[src/rtl/mem_read_arbiter_pkg.sv]
// Shared types and constants for the cache-refill read arbiter.
package mem_read_arbiter_pkg;

  localparam int unsigned ADDR_WIDTH = 26;
  localparam int unsigned DATA_WIDTH = 32;
  localparam int unsigned LEN_WIDTH  = 4;
  localparam int unsigned ID_WIDTH   = 4;
  localparam int unsigned CNT_WIDTH  = LEN_WIDTH + 1;
  localparam int unsigned NUM_PORTS  = 2;

  localparam logic ARB_ICACHE = 1'b0;
  localparam logic ARB_DCACHE = 1'b1;

  typedef enum logic [1:0] {
    IDLE = 2'd0,
    ADDR = 2'd1,
    DATA = 2'd2
  } arb_state_t;

  typedef struct packed {
    logic [ADDR_WIDTH-1:0] addr;
    logic [LEN_WIDTH-1:0]  len;
    logic [ID_WIDTH-1:0]   id;
  } ar_req_t;

  // Beat counter increment that sticks at all-ones instead of wrapping.
  function automatic logic [CNT_WIDTH-1:0] sat_inc(input logic [CNT_WIDTH-1:0] v);
    return (&v) ? v : v + CNT_WIDTH'(1);
  endfunction

endpackage

[src/rtl/mem_read_arbiter_if.sv]
// One AXI read channel pair (AR + R); master drives requests, slave drives data.
interface mem_read_arbiter_if;
  import mem_read_arbiter_pkg::*;

  logic                  arvalid;
  logic                  arready;
  logic [ADDR_WIDTH-1:0] araddr;
  logic [LEN_WIDTH-1:0]  arlen;
  logic [ID_WIDTH-1:0]   arid;
  logic                  rvalid;
  logic                  rready;
  logic [DATA_WIDTH-1:0] rdata;
  logic                  rlast;

  modport master (
    output arvalid, araddr, arlen, arid, rready,
    input  arready, rvalid, rdata, rlast
  );

  modport slave (
    input  arvalid, araddr, arlen, arid, rready,
    output arready, rvalid, rdata, rlast
  );

endinterface

[src/rtl/mem_read_arbiter_rr_arbiter2.sv]
// Two-request round-robin picker: on contention the port not served last wins.
module rr_arbiter2
  import mem_read_arbiter_pkg::*;
(
  input  logic [NUM_PORTS-1:0] req,
  input  logic                 last_grant,
  output logic                 grant_c,
  output logic                 any_c
);

  always_comb begin
    any_c = |req;
    unique case (req)
      2'b11:   grant_c = ~last_grant;
      2'b10:   grant_c = ARB_DCACHE;
      default: grant_c = ARB_ICACHE;
    endcase
  end

endmodule

[src/rtl/mem_read_arbiter.sv]
// Shares the downstream AXI read port between I-cache and D-cache, one refill burst at a time.
module mem_read_arbiter
  import mem_read_arbiter_pkg::*;
(
  input  logic               clk,
  input  logic               rst,
  mem_read_arbiter_if.slave  s_icache,
  mem_read_arbiter_if.slave  s_dcache,
  mem_read_arbiter_if.master m_mem,
  output logic               len_err
);

  localparam int unsigned SUM_WIDTH = CNT_WIDTH + 1;

  arb_state_t           state_q, state_d;
  logic                 owner_q, owner_d;
  logic                 last_grant_q, last_grant_d;
  ar_req_t              ar_q, ar_d;
  logic [CNT_WIDTH-1:0] beat_cnt_q, beat_cnt_d;
  logic                 len_err_q, len_err_d;

  logic [NUM_PORTS-1:0]                 s_arvalid;
  logic [NUM_PORTS-1:0]                 s_rready;
  ar_req_t [NUM_PORTS-1:0]              s_ar;
  logic                                 grant_c;
  logic                                 grant_any_c;
  logic                                 m_rready_c;
  logic                                 r_beat_c;
  logic [SUM_WIDTH-1:0]                 beats_seen_c;
  logic [NUM_PORTS-1:0]                 s_arready_c;
  logic [NUM_PORTS-1:0]                 s_rvalid_c;
  logic [NUM_PORTS-1:0]                 s_rlast_c;
  logic [NUM_PORTS-1:0][DATA_WIDTH-1:0] s_rdata_c;

  // Gather both upstream ports into index-addressable vectors.
  assign s_arvalid = {s_dcache.arvalid, s_icache.arvalid};
  assign s_rready  = {s_dcache.rready,  s_icache.rready};
  assign s_ar[ARB_ICACHE] = ar_req_t'{addr: s_icache.araddr, len: s_icache.arlen, id: s_icache.arid};
  assign s_ar[ARB_DCACHE] = ar_req_t'{addr: s_dcache.araddr, len: s_dcache.arlen, id: s_dcache.arid};

  rr_arbiter2 u_rr (
    .req        (s_arvalid),
    .last_grant (last_grant_q),
    .grant_c    (grant_c),
    .any_c      (grant_any_c)
  );

  assign m_rready_c   = (state_q == DATA) && s_rready[owner_q];
  assign r_beat_c     = m_rready_c && m_mem.rvalid;
  assign beats_seen_c = SUM_WIDTH'(beat_cnt_q) + SUM_WIDTH'(1);

  // Next-state: grant in IDLE, address handshake in ADDR, beat counting in DATA.
  always_comb begin
    state_d      = state_q;
    owner_d      = owner_q;
    last_grant_d = last_grant_q;
    ar_d         = ar_q;
    beat_cnt_d   = beat_cnt_q;
    len_err_d    = len_err_q;
    unique case (state_q)
      IDLE: begin
        if (grant_any_c) begin
          owner_d = grant_c;
          ar_d    = s_ar[grant_c];
          state_d = ADDR;
        end
      end
      ADDR: begin
        if (m_mem.arready) begin
          beat_cnt_d = '0;
          state_d    = DATA;
        end
      end
      DATA: begin
        if (r_beat_c) begin
          beat_cnt_d = sat_inc(beat_cnt_q);
          if (m_mem.rlast) begin
            if (beats_seen_c != SUM_WIDTH'(ar_q.len)) begin
              len_err_d = 1'b1;
            end
            last_grant_d = owner_q;
            state_d      = IDLE;
          end
        end
      end
      default: state_d = IDLE;
    endcase
  end

  always_ff @(posedge clk) begin
    if (rst) begin
      state_q      <= IDLE;
      owner_q      <= ARB_ICACHE;
      last_grant_q <= ARB_DCACHE;
      ar_q         <= '0;
      beat_cnt_q   <= '0;
      len_err_q    <= 1'b0;
    end else begin
      state_q      <= state_d;
      owner_q      <= owner_d;
      last_grant_q <= last_grant_d;
      ar_q         <= ar_d;
      beat_cnt_q   <= beat_cnt_d;
      len_err_q    <= len_err_d;
    end
  end

  // Handshake steering: only the owner sees arready / R beats, and only in its phase.
  always_comb begin
    s_arready_c = '0;
    s_rvalid_c  = '0;
    s_rlast_c   = '0;
    s_rdata_c   = '0;
    if (state_q == ADDR) begin
      s_arready_c[owner_q] = m_mem.arready;
    end
    if (state_q == DATA) begin
      s_rvalid_c[owner_q] = m_mem.rvalid;
      s_rlast_c[owner_q]  = m_mem.rlast;
      s_rdata_c[owner_q]  = m_mem.rdata;
    end
  end

  assign m_mem.arvalid = (state_q == ADDR);
  assign m_mem.araddr  = ar_q.addr;
  assign m_mem.arlen   = ar_q.len;
  assign m_mem.arid    = ar_q.id;
  assign m_mem.rready  = m_rready_c;

  assign s_icache.arready = s_arready_c[ARB_ICACHE];
  assign s_icache.rvalid  = s_rvalid_c[ARB_ICACHE];
  assign s_icache.rlast   = s_rlast_c[ARB_ICACHE];
  assign s_icache.rdata   = s_rdata_c[ARB_ICACHE];
  assign s_dcache.arready = s_arready_c[ARB_DCACHE];
  assign s_dcache.rvalid  = s_rvalid_c[ARB_DCACHE];
  assign s_dcache.rlast   = s_rlast_c[ARB_DCACHE];
  assign s_dcache.rdata   = s_rdata_c[ARB_DCACHE];

  assign len_err = len_err_q;

endmodule

[src/flat_wrapper.sv]
// flat-port wrapper written by rule: the top's interface ports become plain ports
module mem_read_arbiter_flat import mem_read_arbiter_pkg::*;
  (clk, rst, len_err, s_icache_arvalid, s_icache_araddr, s_icache_arlen, s_icache_arid, s_icache_rready, s_icache_arready, s_icache_rvalid, s_icache_rdata, s_icache_rlast, s_dcache_arvalid, s_dcache_araddr, s_dcache_arlen, s_dcache_arid, s_dcache_rready, s_dcache_arready, s_dcache_rvalid, s_dcache_rdata, s_dcache_rlast, m_mem_arvalid, m_mem_araddr, m_mem_arlen, m_mem_arid, m_mem_rready, m_mem_arready, m_mem_rvalid, m_mem_rdata, m_mem_rlast);
  mem_read_arbiter_if s_icache_i ();
  mem_read_arbiter_if s_dcache_i ();
  mem_read_arbiter_if m_mem_i ();
  input  logic clk;
  input  logic rst;
  output logic len_err;
  input wire logic [$bits(s_icache_i.arvalid)-1:0] s_icache_arvalid;
  input wire logic [$bits(s_icache_i.araddr)-1:0] s_icache_araddr;
  input wire logic [$bits(s_icache_i.arlen)-1:0] s_icache_arlen;
  input wire logic [$bits(s_icache_i.arid)-1:0] s_icache_arid;
  input wire logic [$bits(s_icache_i.rready)-1:0] s_icache_rready;
  output wire logic [$bits(s_icache_i.arready)-1:0] s_icache_arready;
  output wire logic [$bits(s_icache_i.rvalid)-1:0] s_icache_rvalid;
  output wire logic [$bits(s_icache_i.rdata)-1:0] s_icache_rdata;
  output wire logic [$bits(s_icache_i.rlast)-1:0] s_icache_rlast;
  input wire logic [$bits(s_dcache_i.arvalid)-1:0] s_dcache_arvalid;
  input wire logic [$bits(s_dcache_i.araddr)-1:0] s_dcache_araddr;
  input wire logic [$bits(s_dcache_i.arlen)-1:0] s_dcache_arlen;
  input wire logic [$bits(s_dcache_i.arid)-1:0] s_dcache_arid;
  input wire logic [$bits(s_dcache_i.rready)-1:0] s_dcache_rready;
  output wire logic [$bits(s_dcache_i.arready)-1:0] s_dcache_arready;
  output wire logic [$bits(s_dcache_i.rvalid)-1:0] s_dcache_rvalid;
  output wire logic [$bits(s_dcache_i.rdata)-1:0] s_dcache_rdata;
  output wire logic [$bits(s_dcache_i.rlast)-1:0] s_dcache_rlast;
  output wire logic [$bits(m_mem_i.arvalid)-1:0] m_mem_arvalid;
  output wire logic [$bits(m_mem_i.araddr)-1:0] m_mem_araddr;
  output wire logic [$bits(m_mem_i.arlen)-1:0] m_mem_arlen;
  output wire logic [$bits(m_mem_i.arid)-1:0] m_mem_arid;
  output wire logic [$bits(m_mem_i.rready)-1:0] m_mem_rready;
  input wire logic [$bits(m_mem_i.arready)-1:0] m_mem_arready;
  input wire logic [$bits(m_mem_i.rvalid)-1:0] m_mem_rvalid;
  input wire logic [$bits(m_mem_i.rdata)-1:0] m_mem_rdata;
  input wire logic [$bits(m_mem_i.rlast)-1:0] m_mem_rlast;
  assign s_icache_i.arvalid = s_icache_arvalid;
  assign s_icache_i.araddr = s_icache_araddr;
  assign s_icache_i.arlen = s_icache_arlen;
  assign s_icache_i.arid = s_icache_arid;
  assign s_icache_i.rready = s_icache_rready;
  assign s_icache_arready = s_icache_i.arready;
  assign s_icache_rvalid = s_icache_i.rvalid;
  assign s_icache_rdata = s_icache_i.rdata;
  assign s_icache_rlast = s_icache_i.rlast;
  assign s_dcache_i.arvalid = s_dcache_arvalid;
  assign s_dcache_i.araddr = s_dcache_araddr;
  assign s_dcache_i.arlen = s_dcache_arlen;
  assign s_dcache_i.arid = s_dcache_arid;
  assign s_dcache_i.rready = s_dcache_rready;
  assign s_dcache_arready = s_dcache_i.arready;
  assign s_dcache_rvalid = s_dcache_i.rvalid;
  assign s_dcache_rdata = s_dcache_i.rdata;
  assign s_dcache_rlast = s_dcache_i.rlast;
  assign m_mem_arvalid = m_mem_i.arvalid;
  assign m_mem_araddr = m_mem_i.araddr;
  assign m_mem_arlen = m_mem_i.arlen;
  assign m_mem_arid = m_mem_i.arid;
  assign m_mem_rready = m_mem_i.rready;
  assign m_mem_i.arready = m_mem_arready;
  assign m_mem_i.rvalid = m_mem_rvalid;
  assign m_mem_i.rdata = m_mem_rdata;
  assign m_mem_i.rlast = m_mem_rlast;
  mem_read_arbiter u_core (.clk(clk), .rst(rst), .s_icache(s_icache_i), .s_dcache(s_dcache_i), .m_mem(m_mem_i), .len_err(len_err));
endmodule
[config.mk]
export PLATFORM = ihp-sg13g2
export DESIGN_NAME = mem_read_arbiter_flat
export DESIGN_NICKNAME = d
export VERILOG_FILES = /design/src/rtl/mem_read_arbiter_pkg.sv /design/src/rtl/mem_read_arbiter_if.sv /design/src/rtl/mem_read_arbiter_rr_arbiter2.sv /design/src/rtl/mem_read_arbiter.sv /design/src/flat_wrapper.sv
export SDC_FILE = /design/constraint.sdc
export NUM_CORES = 1
export LEC_CHECK = 0
export BUFFER_PORTS_ARGS = -buffer_cell sg13g2_buf_2
export CAP_MARGIN = 25
export CELL_PAD_IN_SITES_DETAIL_PLACEMENT = 0
export CELL_PAD_IN_SITES_GLOBAL_PLACEMENT = 1
export CORE_MARGIN = 20
export CORE_UTILIZATION = 28
export DETAILED_ROUTE_END_ITERATION = 10
export PLACE_DENSITY_LB_ADDON = 0.1
export SYNTH_ARGS = -nofsm -noshare
export SYNTH_HDL_FRONTEND = slang
export SYNTH_HIERARCHICAL = 1
export SYNTH_SLANG_ARGS = --single-unit
export TNS_END_PERCENT = 20
[constraint.sdc]
create_clock -name clk -period 1.21 [get_ports clk]
set_clock_uncertainty 0.15 [all_clocks]
set_input_delay 0.0605 -clock clk [delete_from_list [all_inputs] [get_ports clk]]
set_output_delay 0.0605 -clock clk [all_outputs]
set_load 0.02 [all_outputs]
==> results of run 1 <==
-- synth_stat cells --
cell / n / area [µm²]
a21o_1: 1 / 12.7
a21oi_1: 42 / 381
a221oi_1: 2 / 29.0
a22oi_1: 1 / 10.8
and2_1: 71 / 644
and3_1: 3 / 38.1
and4_2: 1 / 16.3
buf_1: 29 / 210
buf_8: 1 / 23.6
dfrbpq_1: 44 / 2160
inv_1: 7 / 38.1
mux2_1: 3 / 54.4
nand2_1: 41 / 298
nand2_2: 1 / 10.9
nand2b_1: 4 / 36.3
nand3_1: 1 / 9.07
nand3b_1: 1 / 12.7
nand4_1: 2 / 21.8
nor2_1: 39 / 283
nor2b_1: 40 / 363
nor2b_2: 1 / 12.7
nor3_1: 3 / 27.2
nor4_1: 1 / 10.9
o21ai_1: 45 / 408
or2_1: 2 / 18.1
or3_1: 1 / 12.7
tiehi: 1 / 7.26
-- flip-flops by register name (all words and copies together), names as in the netlist --
register and flops:
u_core/m_mem.arid 4, u_core/beat_cnt_q 5, u_core/len_err 1, u_core/m_mem.araddr 26, u_core/m_mem.arlen 4, u_core/owner_q 1, u_core/last_grant_q 1, u_core/state_q 2
-- logic make-up (layout without fill, tap and decap cells) --
| logic type | count (synthesis) | after routing | synth area share |
|---|---|---|---|
| simple gates | 212 | 212 | 0.353 |
| compound gates | 91 | 91 | 0.164 |
| flops | 44 | 44 | 0.419 |
| buf+inv | 37 | 363 | 0.0529 |
| mux | 3 | 3 | 0.0106 |
| other cells | 1 | 44 | 0.00141 |
-- critical path, stage by stage, from the launching register on --
cell and delay [ns]:
dfrbpq_1 0.19, nor2b_2 0.13, nor2b_2 0.14, buf_8 0.09
buf_16 0.07, buf_16 0.07, and2_1 0.11, buf_8 0.09
-- worst paths after layout --
check                                                           from                              endpoint  slack [ns]  cells after the start
worst max-delay path                  u_core/state_q[1]$_SDFFE_PP0P_                    s_icache_rdata[15]       -0.10                      7
worst min-delay path                             s_icache_araddr[17]  u_core/m_mem.araddr[17]$_SDFFE_PP0P_        0.01                      6
worst max register to register        u_core/state_q[1]$_SDFFE_PP0P_  u_core/m_mem.araddr[11]$_SDFFE_PP0P_       -0.03                      8
worst min register to register  u_core/m_mem.araddr[24]$_SDFFE_PP0P_  u_core/m_mem.araddr[24]$_SDFFE_PP0P_        0.18                      2
-- cell type report --
cell class | count | share of cell area
Timing Repair Buffer | 343 | 0.438
Sequential cell | 44 | 0.224
Multi-Input combinational cell | 306 | 0.285
Tie cell | 44 | 0.0331
Inverter | 7 | 0.00395
Clock buffer | 9 | 0.0136
Clock inverter | 4 | 0.00226
-- per-layer routing --
metal | routed length, µm | share of wire | vias up
Metal5 | 0 | 0 | -
Metal4 | 241 | 0.013 | 0
Metal3 | 7950 | 0.44 | 40
Metal2 | 9980 | 0.55 | 1595
Metal1 | - | - | 1983
-- power by group through the flow --
stage          logic (mW)  registers, mW  clock network (mW)
3_5_place_dp        0.853           2.22                   0
5_1_grt              1.14           2.20               0.730
4_1_cts              1.02           2.19               0.668
2_1_floorplan       0.360           2.29                   0
3_3_place_gp        0.849           2.22                   0
6_report             1.04           2.19               0.625
-- what timing repair did --
item                                    in CTS  in global routing
setup buffers                                7                  3
pin swaps                                   18                 23
endpoints found under the setup margin      74                112
gates resized for setup                     30                 38
hold buffers                                61                  0
hold endpoints to repair                    42                  0
-- through the flow --
step / std cells / hold WS [ns] / worst slack, ns / utilization / TNS [ns]
2_1_floorplan: 431 / 0.0208 / 0.0122 / - / 0
3_3_place_gp: 675 / 0.128 / -0.00467 / 0.435 / -0.00890
3_5_place_dp: 675 / 0.142 / -0.00579 / 0.435 / -0.0341
4_1_cts: 756 / 0.00190 / -0.0907 / 0.518 / -3.27
5_1_grt: 757 / 0.00106 / -0.187 / 0.538 / -11.46
6_report: 757 / 0.0141 / -0.104 / 0.538 / -2.95
==> impl_results.md, run 1 <==
- Run status: finished, violations left
- Failing checks: setup timing
- Slew HR: 0.928
- Max-fanout violation count: 0
- WL/cell: approximately 24 µm
- Yosys reg bits: 44
- Initial Util: 0.287
- Final worst slack: -0.104 ns
- Critical path startpoint category: flip-flop
- CP max FO: 8
- Ant diodes: 0
- IO buf count: 215
- I/O pin cnt: 216
- Initial DRT Pass Iterations: 4
- Tot Pwr: slightly below 4 mW
- Comb pwr share: 0.270
- Most frequent cells in the layout: buf_2 (192), and2_1 (65), dlygate4sd3_1 (61)
- Hpwl dp: between 10000 and 15000 µm
- Multi-input logic area: 2750 µm²
- Register area share after synthesis: 0.419
- Final setup violation count: 74
- Register area: 2160 µm²
- Final net count: 864
- Placed inst area: 7780 µm²
- Share of cells above drive strength 1: 0.355
- Yosys cell types: 27
- Crit path DAT: 1.10 ns
- Tapcells: 0
- FP Rows: 35
- DRC Markers: 0
- Total gr overflow: 0
- Clock sink count: 44
- Hold Vio Cnt, Final: 0
- Metal3 Use GR: 0.115
- Largest net degree at the start of global routing: 9
- FMAX: 761 MHz
- Vias in the first global route: approximately 3800
- CP Class: flip-flop to output port
- Max-cap violations: 0
- Grt Metal4 use: 0
- Sw Pwr: 0.887 mW
- Routability cong.: 0.609
- Final period util: 1.09
- Htree depth: 3
- Synthesized cell area: 5150 µm²
- Die H: roughly 180 µm
- Slew @ Worst Pin: about 0.18 ns
- Worst Setup End Kind: output port
- Antenna-violating nets left: 0
- P_int: 2.97 mW
- Die Wd: 176 µm
- Busiest grt layer: Metal2
- Switch share: 0.230
- Worst min path class: input pin to flip-flop
- First DRT Iteration DRCs: roughly 110
- Vias/cell: 4.78
- GR Util Metal2: 0.193
- Commonest non-fill, non-tap cell in the layout: buf_2
- Peak supply drop: about 4.0 mV
- Die area: 30800 µm²
- Total CTS buffers: 9
- RSZ-0062 raised after global routing: yes
- Reg clk slew, reported paths: 0.04 ns
- Routed WL: 18200 µm
- Synth warn: 5
- PwrDens: roughly 400 nW/µm²
- Tmin final: 1.31 ns
- Slew Viols, Final: 0
- Total global-route track usage: 0.0746
- Leakage Power: 608 nW
- Syn avg cell area: between 10 and 15 µm²
- Post-Synthesis Cells: 388
- Max Root-Sink Buffers: 2
- First-pass GRT wire length: between 20000 and 30000 µm
- Initial antenna violation count: 0
- Crit path required time: 1.00 ns
- Flop pwr share: 0.568
- Clock latency at the later pin of the worst-skew pair: 0.22 ns
- Core box area: around 18000 µm²
- Area grow syn2layout: 87.3%
- Root buf cell: buf_4
- Vias: between 3000 and 4000
- Post-route cell area: 9640 µm²
- Fillers: 1030
- CTS tree: done
- Clk pwr share: 0.162
No activity file was read; power rests on OpenSTA's default activity.
==> run 2, diff against run 1 <==
--- a/config.mk
+++ b/config.mk
@@ -7,12 +7,12 @@
 export LEC_CHECK = 0
 export BUFFER_PORTS_ARGS = -buffer_cell sg13g2_buf_2
 export CAP_MARGIN = 25
-export CELL_PAD_IN_SITES_DETAIL_PLACEMENT = 0
-export CELL_PAD_IN_SITES_GLOBAL_PLACEMENT = 1
+export CELL_PAD_IN_SITES_DETAIL_PLACEMENT = 1
+export CELL_PAD_IN_SITES_GLOBAL_PLACEMENT = 2
 export CORE_MARGIN = 20
-export CORE_UTILIZATION = 28
+export CORE_UTILIZATION = 22
 export DETAILED_ROUTE_END_ITERATION = 10
-export PLACE_DENSITY_LB_ADDON = 0.1
+export PLACE_DENSITY_LB_ADDON = 0.2
 export SYNTH_ARGS = -nofsm -noshare
 export SYNTH_HDL_FRONTEND = slang
 export SYNTH_HIERARCHICAL = 1
==> run 2 against run 1 <==
Effect of this change: the flow still finishes with violations (setup timing); count of clock-buffer cells in the layout stayed put; sequential cell count did not move; combinational power fell by 9.8%; register-to-register slack got worse by 0.02 ns; first-iteration DRC count rose by 18%; design area is 6.4% lower; critical path type unchanged; largest cell class unchanged.
==> impl_results.md, run 2 (same netlist as run 1, synthesis figures left out) <==
- Initial Util: 0.229 (was 0.287)
- First-pass GRT wire length: 28400 µm (was 26000 µm)
- Fillers: 1682 (was 1030)
- Register area: 2160 µm² (about the same)
- Switch share: 0.230 (about the same)
- RSZ-0062 raised after global routing: yes (unchanged)
- Total global-route track usage: 0.0692 (was 0.0746)
- Critical path startpoint category: flip-flop (unchanged)
- Worst min path class: input pin to flip-flop (unchanged)
- Clk pwr share: 0.233 (was 0.162)
- Routed WL: 20000 µm (was 18200 µm)
- Crit path required time: 1.00 ns (about the same)
- Antenna-violating nets left: 0 (unchanged)
- Reg2Reg Depth: 8 (unchanged)
- Root buf cell: buf_8 (was buf_4)
- CP Class: flip-flop to output port (unchanged)
- WL Metal4: 148 µm (was 241 µm)
- Run status: finished, violations left (unchanged)
- Final worst slack: -0.0598 ns (was -0.104 ns)
- Final setup violation count: 38 (was 74)
- Crit path top cell by count: buf_8
- Max-fanout violation count: 0 (unchanged)
- Routability cong.: 0.548 (was 0.609)
- Hold Vio Cnt, Final: 0 (unchanged)
- Clock latency at the later pin of the worst-skew pair: 0.17 ns (was 0.22 ns)
- Setup TNS: -1.50 ns (was -2.95 ns)
- Leakage Power: 851 nW (was 608 nW)
- Die area: 37200 µm² (was 30800 µm²)
- Max Root-Sink Buffers: 2 (unchanged)
- Initial DRT Pass Iterations: 4 (unchanged)
- WL/cell: 28.2 µm (was 24.0 µm)
- Initial antenna violation count: 0 (unchanged)
- Ant diodes: 0 (unchanged)
- CP cell instances: nor2b_2, buf_8, and2_2, buf_8, and2_1, buf_8 (was nor2b_2, nor2b_2, buf_8, buf_16, buf_16, and2_1, buf_8)
- DRC Markers: 0 (unchanged)
- Largest net degree at the start of global routing: 9 (unchanged)
- P_int: 3.15 mW (was 2.97 mW)
- Final period util: 1.05 (was 1.09)
- Die Wd: 193 µm (was 176 µm)
- Post-Layout Cell Count: 708 (was 757)
- Peak supply drop: 14.8 mV (was 4.01 mV)
- Comb pwr share: 0.229 (was 0.270)
- Core box area: 22500 µm² (was 17900 µm²)
- Failing checks: setup timing (unchanged)
- Tapcells: 0 (unchanged)
- Post-route cell area: 9020 µm² (was 9640 µm²)
- Htree depth: 3 (unchanged)
- Tot Pwr: 4.10 mW (was 3.86 mW)
- FP Rows: 39 (was 35)
- Vias/cell: 4.82 (was 4.78)
- Crit path DAT: 1.06 ns (was 1.10 ns)
- Slew @ Worst Pin: 0.159 ns (was 0.181 ns)
- Hold path cells: 5 (was 6)
- Vias: 3414 (was 3618)
- Slew HR: 0.937 (was 0.928)
- Worst Setup SP: u_core/state_q[1]$_SDFFE_PP0P_ (unchanged)
- Placed inst area: 7780 µm² (about the same)
- Commonest non-fill, non-tap cell in the layout: buf_2 (unchanged)
- I/O pin cnt: 216 (unchanged)
- Flop pwr share: 0.538 (was 0.568)
- Max-cap violations: 0 (unchanged)
- Top delay family on crit path: simple AND/OR/NAND/NOR gates (unchanged)
- Routed Metal3 length: 7660 µm (was 7950 µm)
- Hold WS: 0.0214 ns (was 0.0141 ns)
- CTS tree: done (unchanged)
- PwrDens: 454 nW/µm² (was 400 nW/µm²)
- First DRT Iteration DRCs: 133 (was 113)
- Critical Path Slowest Stage Cell: dfrbpq_1 (unchanged)
- Worst Setup End Kind: output port (unchanged)
- Total gr overflow: 0 (unchanged)
- FMAX: 788 MHz (was 761 MHz)
- Hpwl dp: 16800 µm (was 13800 µm)
- Final net count: 815 (was 864)
- Area grow syn2layout: 75.4% (was 87.3%)
- # placed instances: 684 (was 675)
- Tmin final: 1.27 ns (was 1.31 ns)
- Sw Pwr: 0.943 mW (was 0.887 mW)
- HP Start: s_dcache_araddr[23] (was s_icache_araddr[17])
- Worst path depth: 6 (was 7)
- Max reg flops: 26 (unchanged)
- Clock sink count: 44 (unchanged)
- Vias in the first global route: 3787 (was 3801)
- CP peak stage delay: 0.18 ns (was 0.19 ns)
- Multi-input logic area: 2760 µm² (was 2750 µm²)
- Slew Viols, Final: 0 (unchanged)
- Critical path buffers and inverters: 3 (was 4)
- Reg-to-Reg Start: u_core/state_q[1]$_SDFFE_PP0P_ (unchanged)
- Most frequent cells in the layout: buf_2 (188), buf_8 (68), and2_1 (62) (was buf_2 (192), and2_1 (65), dlygate4sd3_1 (61))
- Routed length on Metal2: 12200 µm (was 9980 µm)
- Die H: 193 µm (was 176 µm)
- Total CTS buffers: 9 (unchanged)
- Share of cells above drive strength 1: 0.401 (was 0.355)
- IO buf count: 215 (unchanged)
- CP max FO: 8 (unchanged)
- Reg clk slew, reported paths: 0.03 ns (was 0.04 ns)
[run 2: cell type report]
type / count / share of cell area
clock inverter: 4 / 0.00241
sequential: 44 / 0.239
inverter: 7 / 0.00422
tie: 44 / 0.0354
clock buffer: 9 / 0.0235
multi-input combinational: 306 / 0.306
timing repair buffer: 294 / 0.389
[run 2: worst paths after layout]
check                                                       endpoint  slack [ns]
worst max-delay path                              s_dcache_rdata[29]       -0.06
worst min-delay path            u_core/m_mem.araddr[23]$_SDFFE_PP0P_        0.02
worst max register to register     u_core/beat_cnt_q[2]$_SDFFE_PP0P_       -0.05
worst min register to register  u_core/m_mem.araddr[22]$_SDFFE_PP0P_        0.17
[run 2: what timing repair did]
| item | CTS | global route |
|---|---|---|
| pin swaps | 35 | 16 |
| resized for setup | 56 | 42 |
| setup buffers | 6 | 1 |
| setup endpoints to repair | 71 | 112 |
| hold buffers | 4 | 0 |
| endpoints found under the hold margin | 5 | 0 |
[run 2: per-stage QoR]
stage               setup WS [ns]   util
floorplan                  0.0122      -
detailed placement        -0.0751  0.346
CTS                       -0.0835  0.387
global placement          -0.0548  0.346
global route               -0.145  0.401
finish                    -0.0598  0.401
[run 2: routing by layer]
metal   vias to the layer above  GRT usage  part of all wire
Metal4                        0          0            0.0074
Metal1                     1891          -                 -
Metal3                       18     0.0958              0.38
Metal2                     1505      0.192              0.61
Metal5                        -          0                 0
[run 2: power groups by stage]
stage                     clock, mW  combinational (mW)  sequential, mW
after floorplan                   0               0.360            2.29
after global placement            0               0.857            2.22
after detailed placement          0               0.867            2.22
after CTS                     0.998               0.923            2.20
after global routing           1.05                1.04            2.21
final                         0.956               0.938            2.20
[run 2: worst register-to-register path, stage delays in order, from the launching register on]
cell	delay, ns
dfrbpq_1	0.18
nor2b_2	0.13
buf_8	0.09
buf_2	0.08
and3_2	0.16
a221oi_1	0.07
buf_2	0.12
a21oi_1	0.09
o21ai_1	0.08
==> run 3, diff against run 2 <==
--- a/config.mk
+++ b/config.mk
@@ -8,13 +8,12 @@
 export BUFFER_PORTS_ARGS = -buffer_cell sg13g2_buf_2
 export CAP_MARGIN = 25
 export CELL_PAD_IN_SITES_DETAIL_PLACEMENT = 1
-export CELL_PAD_IN_SITES_GLOBAL_PLACEMENT = 2
-export CORE_MARGIN = 20
-export CORE_UTILIZATION = 22
+export CELL_PAD_IN_SITES_GLOBAL_PLACEMENT = 1
+export CORE_UTILIZATION = 28
 export DETAILED_ROUTE_END_ITERATION = 10
 export PLACE_DENSITY_LB_ADDON = 0.2
 export SYNTH_ARGS = -nofsm -noshare
 export SYNTH_HDL_FRONTEND = slang
 export SYNTH_HIERARCHICAL = 1
 export SYNTH_SLANG_ARGS = --single-unit
-export TNS_END_PERCENT = 20
+export TNS_END_PERCENT = 1
==> run 3 against run 2 <==
Effect of this change: the flow still finishes with violations (setup timing); combinational power increased by 15%; register-to-register slack about the same; sequential share of layout area decreased by 1.1 points; critical path depth unchanged; sequential cell count unchanged; worst setup slack got worse by 0.066 ns; critical endpoint is now s_icache_rdata[0]; highest routed layer unchanged.
==> impl_results.md, run 3 (same netlist as run 1, synthesis figures left out) <==
- Run status: finished, violations left (unchanged)
- Failing checks: setup timing (unchanged)
- I/O pin cnt: 216 (unchanged)
- Tot Pwr: 3.91 mW (was 4.10 mW)
- Routed WL: 20800 µm (was 20000 µm)
- Htree depth: 3 (unchanged)
- Critical Path Slowest Stage Cell: dfrbpq_1 (unchanged)
- Fillers: 1298 (was 1682)
- Top delay family on crit path: simple AND/OR/NAND/NOR gates (unchanged)
- Core box area: 17800 µm² (was 22500 µm²)
- GR Util Metal2: 0.240 (was 0.192)
- Clock sink count: 44 (unchanged)
- Final period util: 1.10 (was 1.05)
- Max-fanout violation count: 0 (unchanged)
- Hold Vio Cnt, Final: 0 (unchanged)
- Total gr overflow: 0 (unchanged)
- Metal3 Use GR: 0.136 (was 0.0958)
- Clk pwr share: 0.162 (was 0.233)
- Max reg flops: 26 (unchanged)
- CP Class: flip-flop to output port (unchanged)
- Final worst slack: -0.126 ns (was -0.0598 ns)
- Leakage Power: 536 nW (was 851 nW)
- WL/cell: 27.9 µm (was 28.2 µm)
- Hpwl dp: 15400 µm (was 16800 µm)
- Worst min path class: input pin to flip-flop (unchanged)
- IO buf count: 215 (unchanged)
- Sw Pwr: 0.934 mW (was 0.943 mW)
- Antenna-violating nets left: 0 (unchanged)
- CP peak stage delay: 0.19 ns (was 0.18 ns)
- Clock latency at the later pin of the worst-skew pair: 0.23 ns (was 0.17 ns)
- Crit path required time: 1.00 ns (about the same)
- Reg-to-Reg Start: u_core/state_q[1]$_SDFFE_PP0P_ (unchanged)
- Worst Setup SP: u_core/state_q[1]$_SDFFE_PP0P_ (unchanged)
- Tapcells: 0 (unchanged)
- Max Root-Sink Buffers: 2 (unchanged)
- Die area: 29100 µm² (was 37200 µm²)
- Peak supply drop: 4.96 mV (was 14.8 mV)
- Die H: 171 µm (was 193 µm)
- Routability cong.: 0.551 (was 0.548)
- CTS tree: done (unchanged)
- Max-cap violations: 0 (unchanged)
- CP cell instances: nor2b_2, nor2b_2, buf_8, buf_16, and2_1, buf_8 (was nor2b_2, buf_8, and2_2, buf_8, and2_1, buf_8)
- Initial DRT Pass Iterations: 4 (unchanged)
- RSZ-0062 raised after global routing: yes (unchanged)
- HP Start: s_icache_araddr[13] (was s_dcache_araddr[23])
- Slew @ Worst Pin: 0.177 ns (was 0.159 ns)
- Total global-route track usage: 0.0912 (was 0.0692)
- CP max FO: 7 (was 8)
- Critical path buffers and inverters: 3 (unchanged)
- Critical path startpoint category: flip-flop (unchanged)
- Comb pwr share: 0.277 (was 0.229)
- Commonest non-fill, non-tap cell in the layout: buf_2 (unchanged)
- Vias: 3774 (was 3414)
- Crit path DAT: 1.13 ns (was 1.06 ns)
- Hold WS: 0.0104 ns (was 0.0214 ns)
- Largest net degree at the start of global routing: 9 (unchanged)
- First-pass GRT wire length: 29500 µm (was 28400 µm)
- PwrDens: 415 nW/µm² (was 454 nW/µm²)
- Vias in the first global route: 3900 (was 3787)
- Final net count: 853 (was 815)
- Tmin final: 1.34 ns (was 1.27 ns)
- Grt Metal4 use: 0 (unchanged)
- DRC Markers: 0 (unchanged)
- First DRT Iteration DRCs: 194 (was 133)
- FMAX: 748 MHz (was 788 MHz)
- Flop pwr share: 0.561 (was 0.538)
- Root buf cell: buf_4 (was buf_8)
- Die Wd: 171 µm (was 193 µm)
- Slew Viols, Final: 0 (unchanged)
- Switch share: 0.239 (was 0.230)
- Post-Layout Cell Count: 746 (was 708)
- Placed inst area: 7840 µm² (was 7780 µm²)
- Area grow syn2layout: 83.4% (was 75.4%)
- Initial Util: 0.288 (was 0.229)
- Worst Setup End Kind: output port (unchanged)
- # placed instances: 677 (was 684)
- Total CTS buffers: 9 (unchanged)
- Share of cells above drive strength 1: 0.371 (was 0.401)
- Post-route cell area: 9440 µm² (was 9020 µm²)
- FP Rows: 35 (was 39)
- Reg clk slew, reported paths: 0.05 ns (was 0.03 ns)
- Busiest grt layer: Metal2 (unchanged)
- Slew HR: 0.929 (was 0.937)
- Final setup violation count: 81 (was 38)
- Fin util: 0.529 (was 0.401)
- Vias/cell: 5.06 (was 4.82)
- P_int: 2.98 mW (was 3.15 mW)
- Ant diodes: 0 (unchanged)
- Most frequent cells in the layout: buf_2 (202), and2_1 (64), dlygate4sd3_1 (49) (was buf_2 (188), buf_8 (68), and2_1 (62))
- Initial antenna violation count: 0 (unchanged)
## run 3: area by class of cell
type / instances / area, µm² / share of cell area
tie cells: 44 / 319 / 0.0338
repair buffers: 332 / 4030 / 0.427
multi-input cells: 306 / 2750 / 0.291
clock inverters: 4 / 21.8 / 0.00231
flip-flops and latches: 44 / 2160 / 0.228
inverters: 7 / 38.1 / 0.00404
clock buffers: 9 / 131 / 0.0138
## run 3: routing by layer
layer | wire length (µm) | share of wire
Metal2 | 11500 | 0.55
Metal3 | 8860 | 0.42
Metal4 | 499 | 0.024
Metal5 | 0 | 0
## run 3: repair_timing
action,4_1_cts,5_1_grt
setup buffers,5,2
hold buffers,49,0
setup endpoints to repair,74,110
hold endpoints to repair,42,0
gates resized for setup,37,32
pin swaps,14,13
## run 3: worst register-to-register path, stage delays in order, from the launching register on
cell and delay (ns):
dfrbpq_1 0.19, buf_1 0.08, nor3_1 0.17, buf_2 0.16, buf_8 0.10, buf_2 0.12, nand2_1 0.07, o21ai_1 0.05
nor2_1 0.05
## run 3: worst paths after layout
path / endpoint / slack [ns] / cells after the start
worst max-delay path: s_icache_rdata[0] / -0.13 / 6
worst min-delay path: u_core/m_mem.araddr[13]$_SDFFE_PP0P_ / 0.01 / 6
worst max register to register: u_core/m_mem.araddr[23]$_SDFFE_PP0P_ / -0.05 / 8
worst min register to register: u_core/m_mem.arid[1]$_SDFFE_PP0P_ / 0.18 / 2
## run 3: metrics by stage
step	setup WS (ns)	TNS, ns
after floorplan	0.0122	0
after global placement	0.000408	0
after detailed placement	-0.0173	-0.0176
after CTS	-0.0909	-4.53
after global routing	-0.213	-13.76
final	-0.126	-4.38
## run 3: power by group through the flow
stage          logic, mW  clock network (mW)  registers [mW]
2_1_floorplan      0.360                   0            2.29
3_3_place_gp       0.869                   0            2.21
3_5_place_dp       0.892                   0            2.22
4_1_cts             1.04               0.661            2.20
5_1_grt             1.18               0.717            2.21
6_report            1.08               0.633            2.20
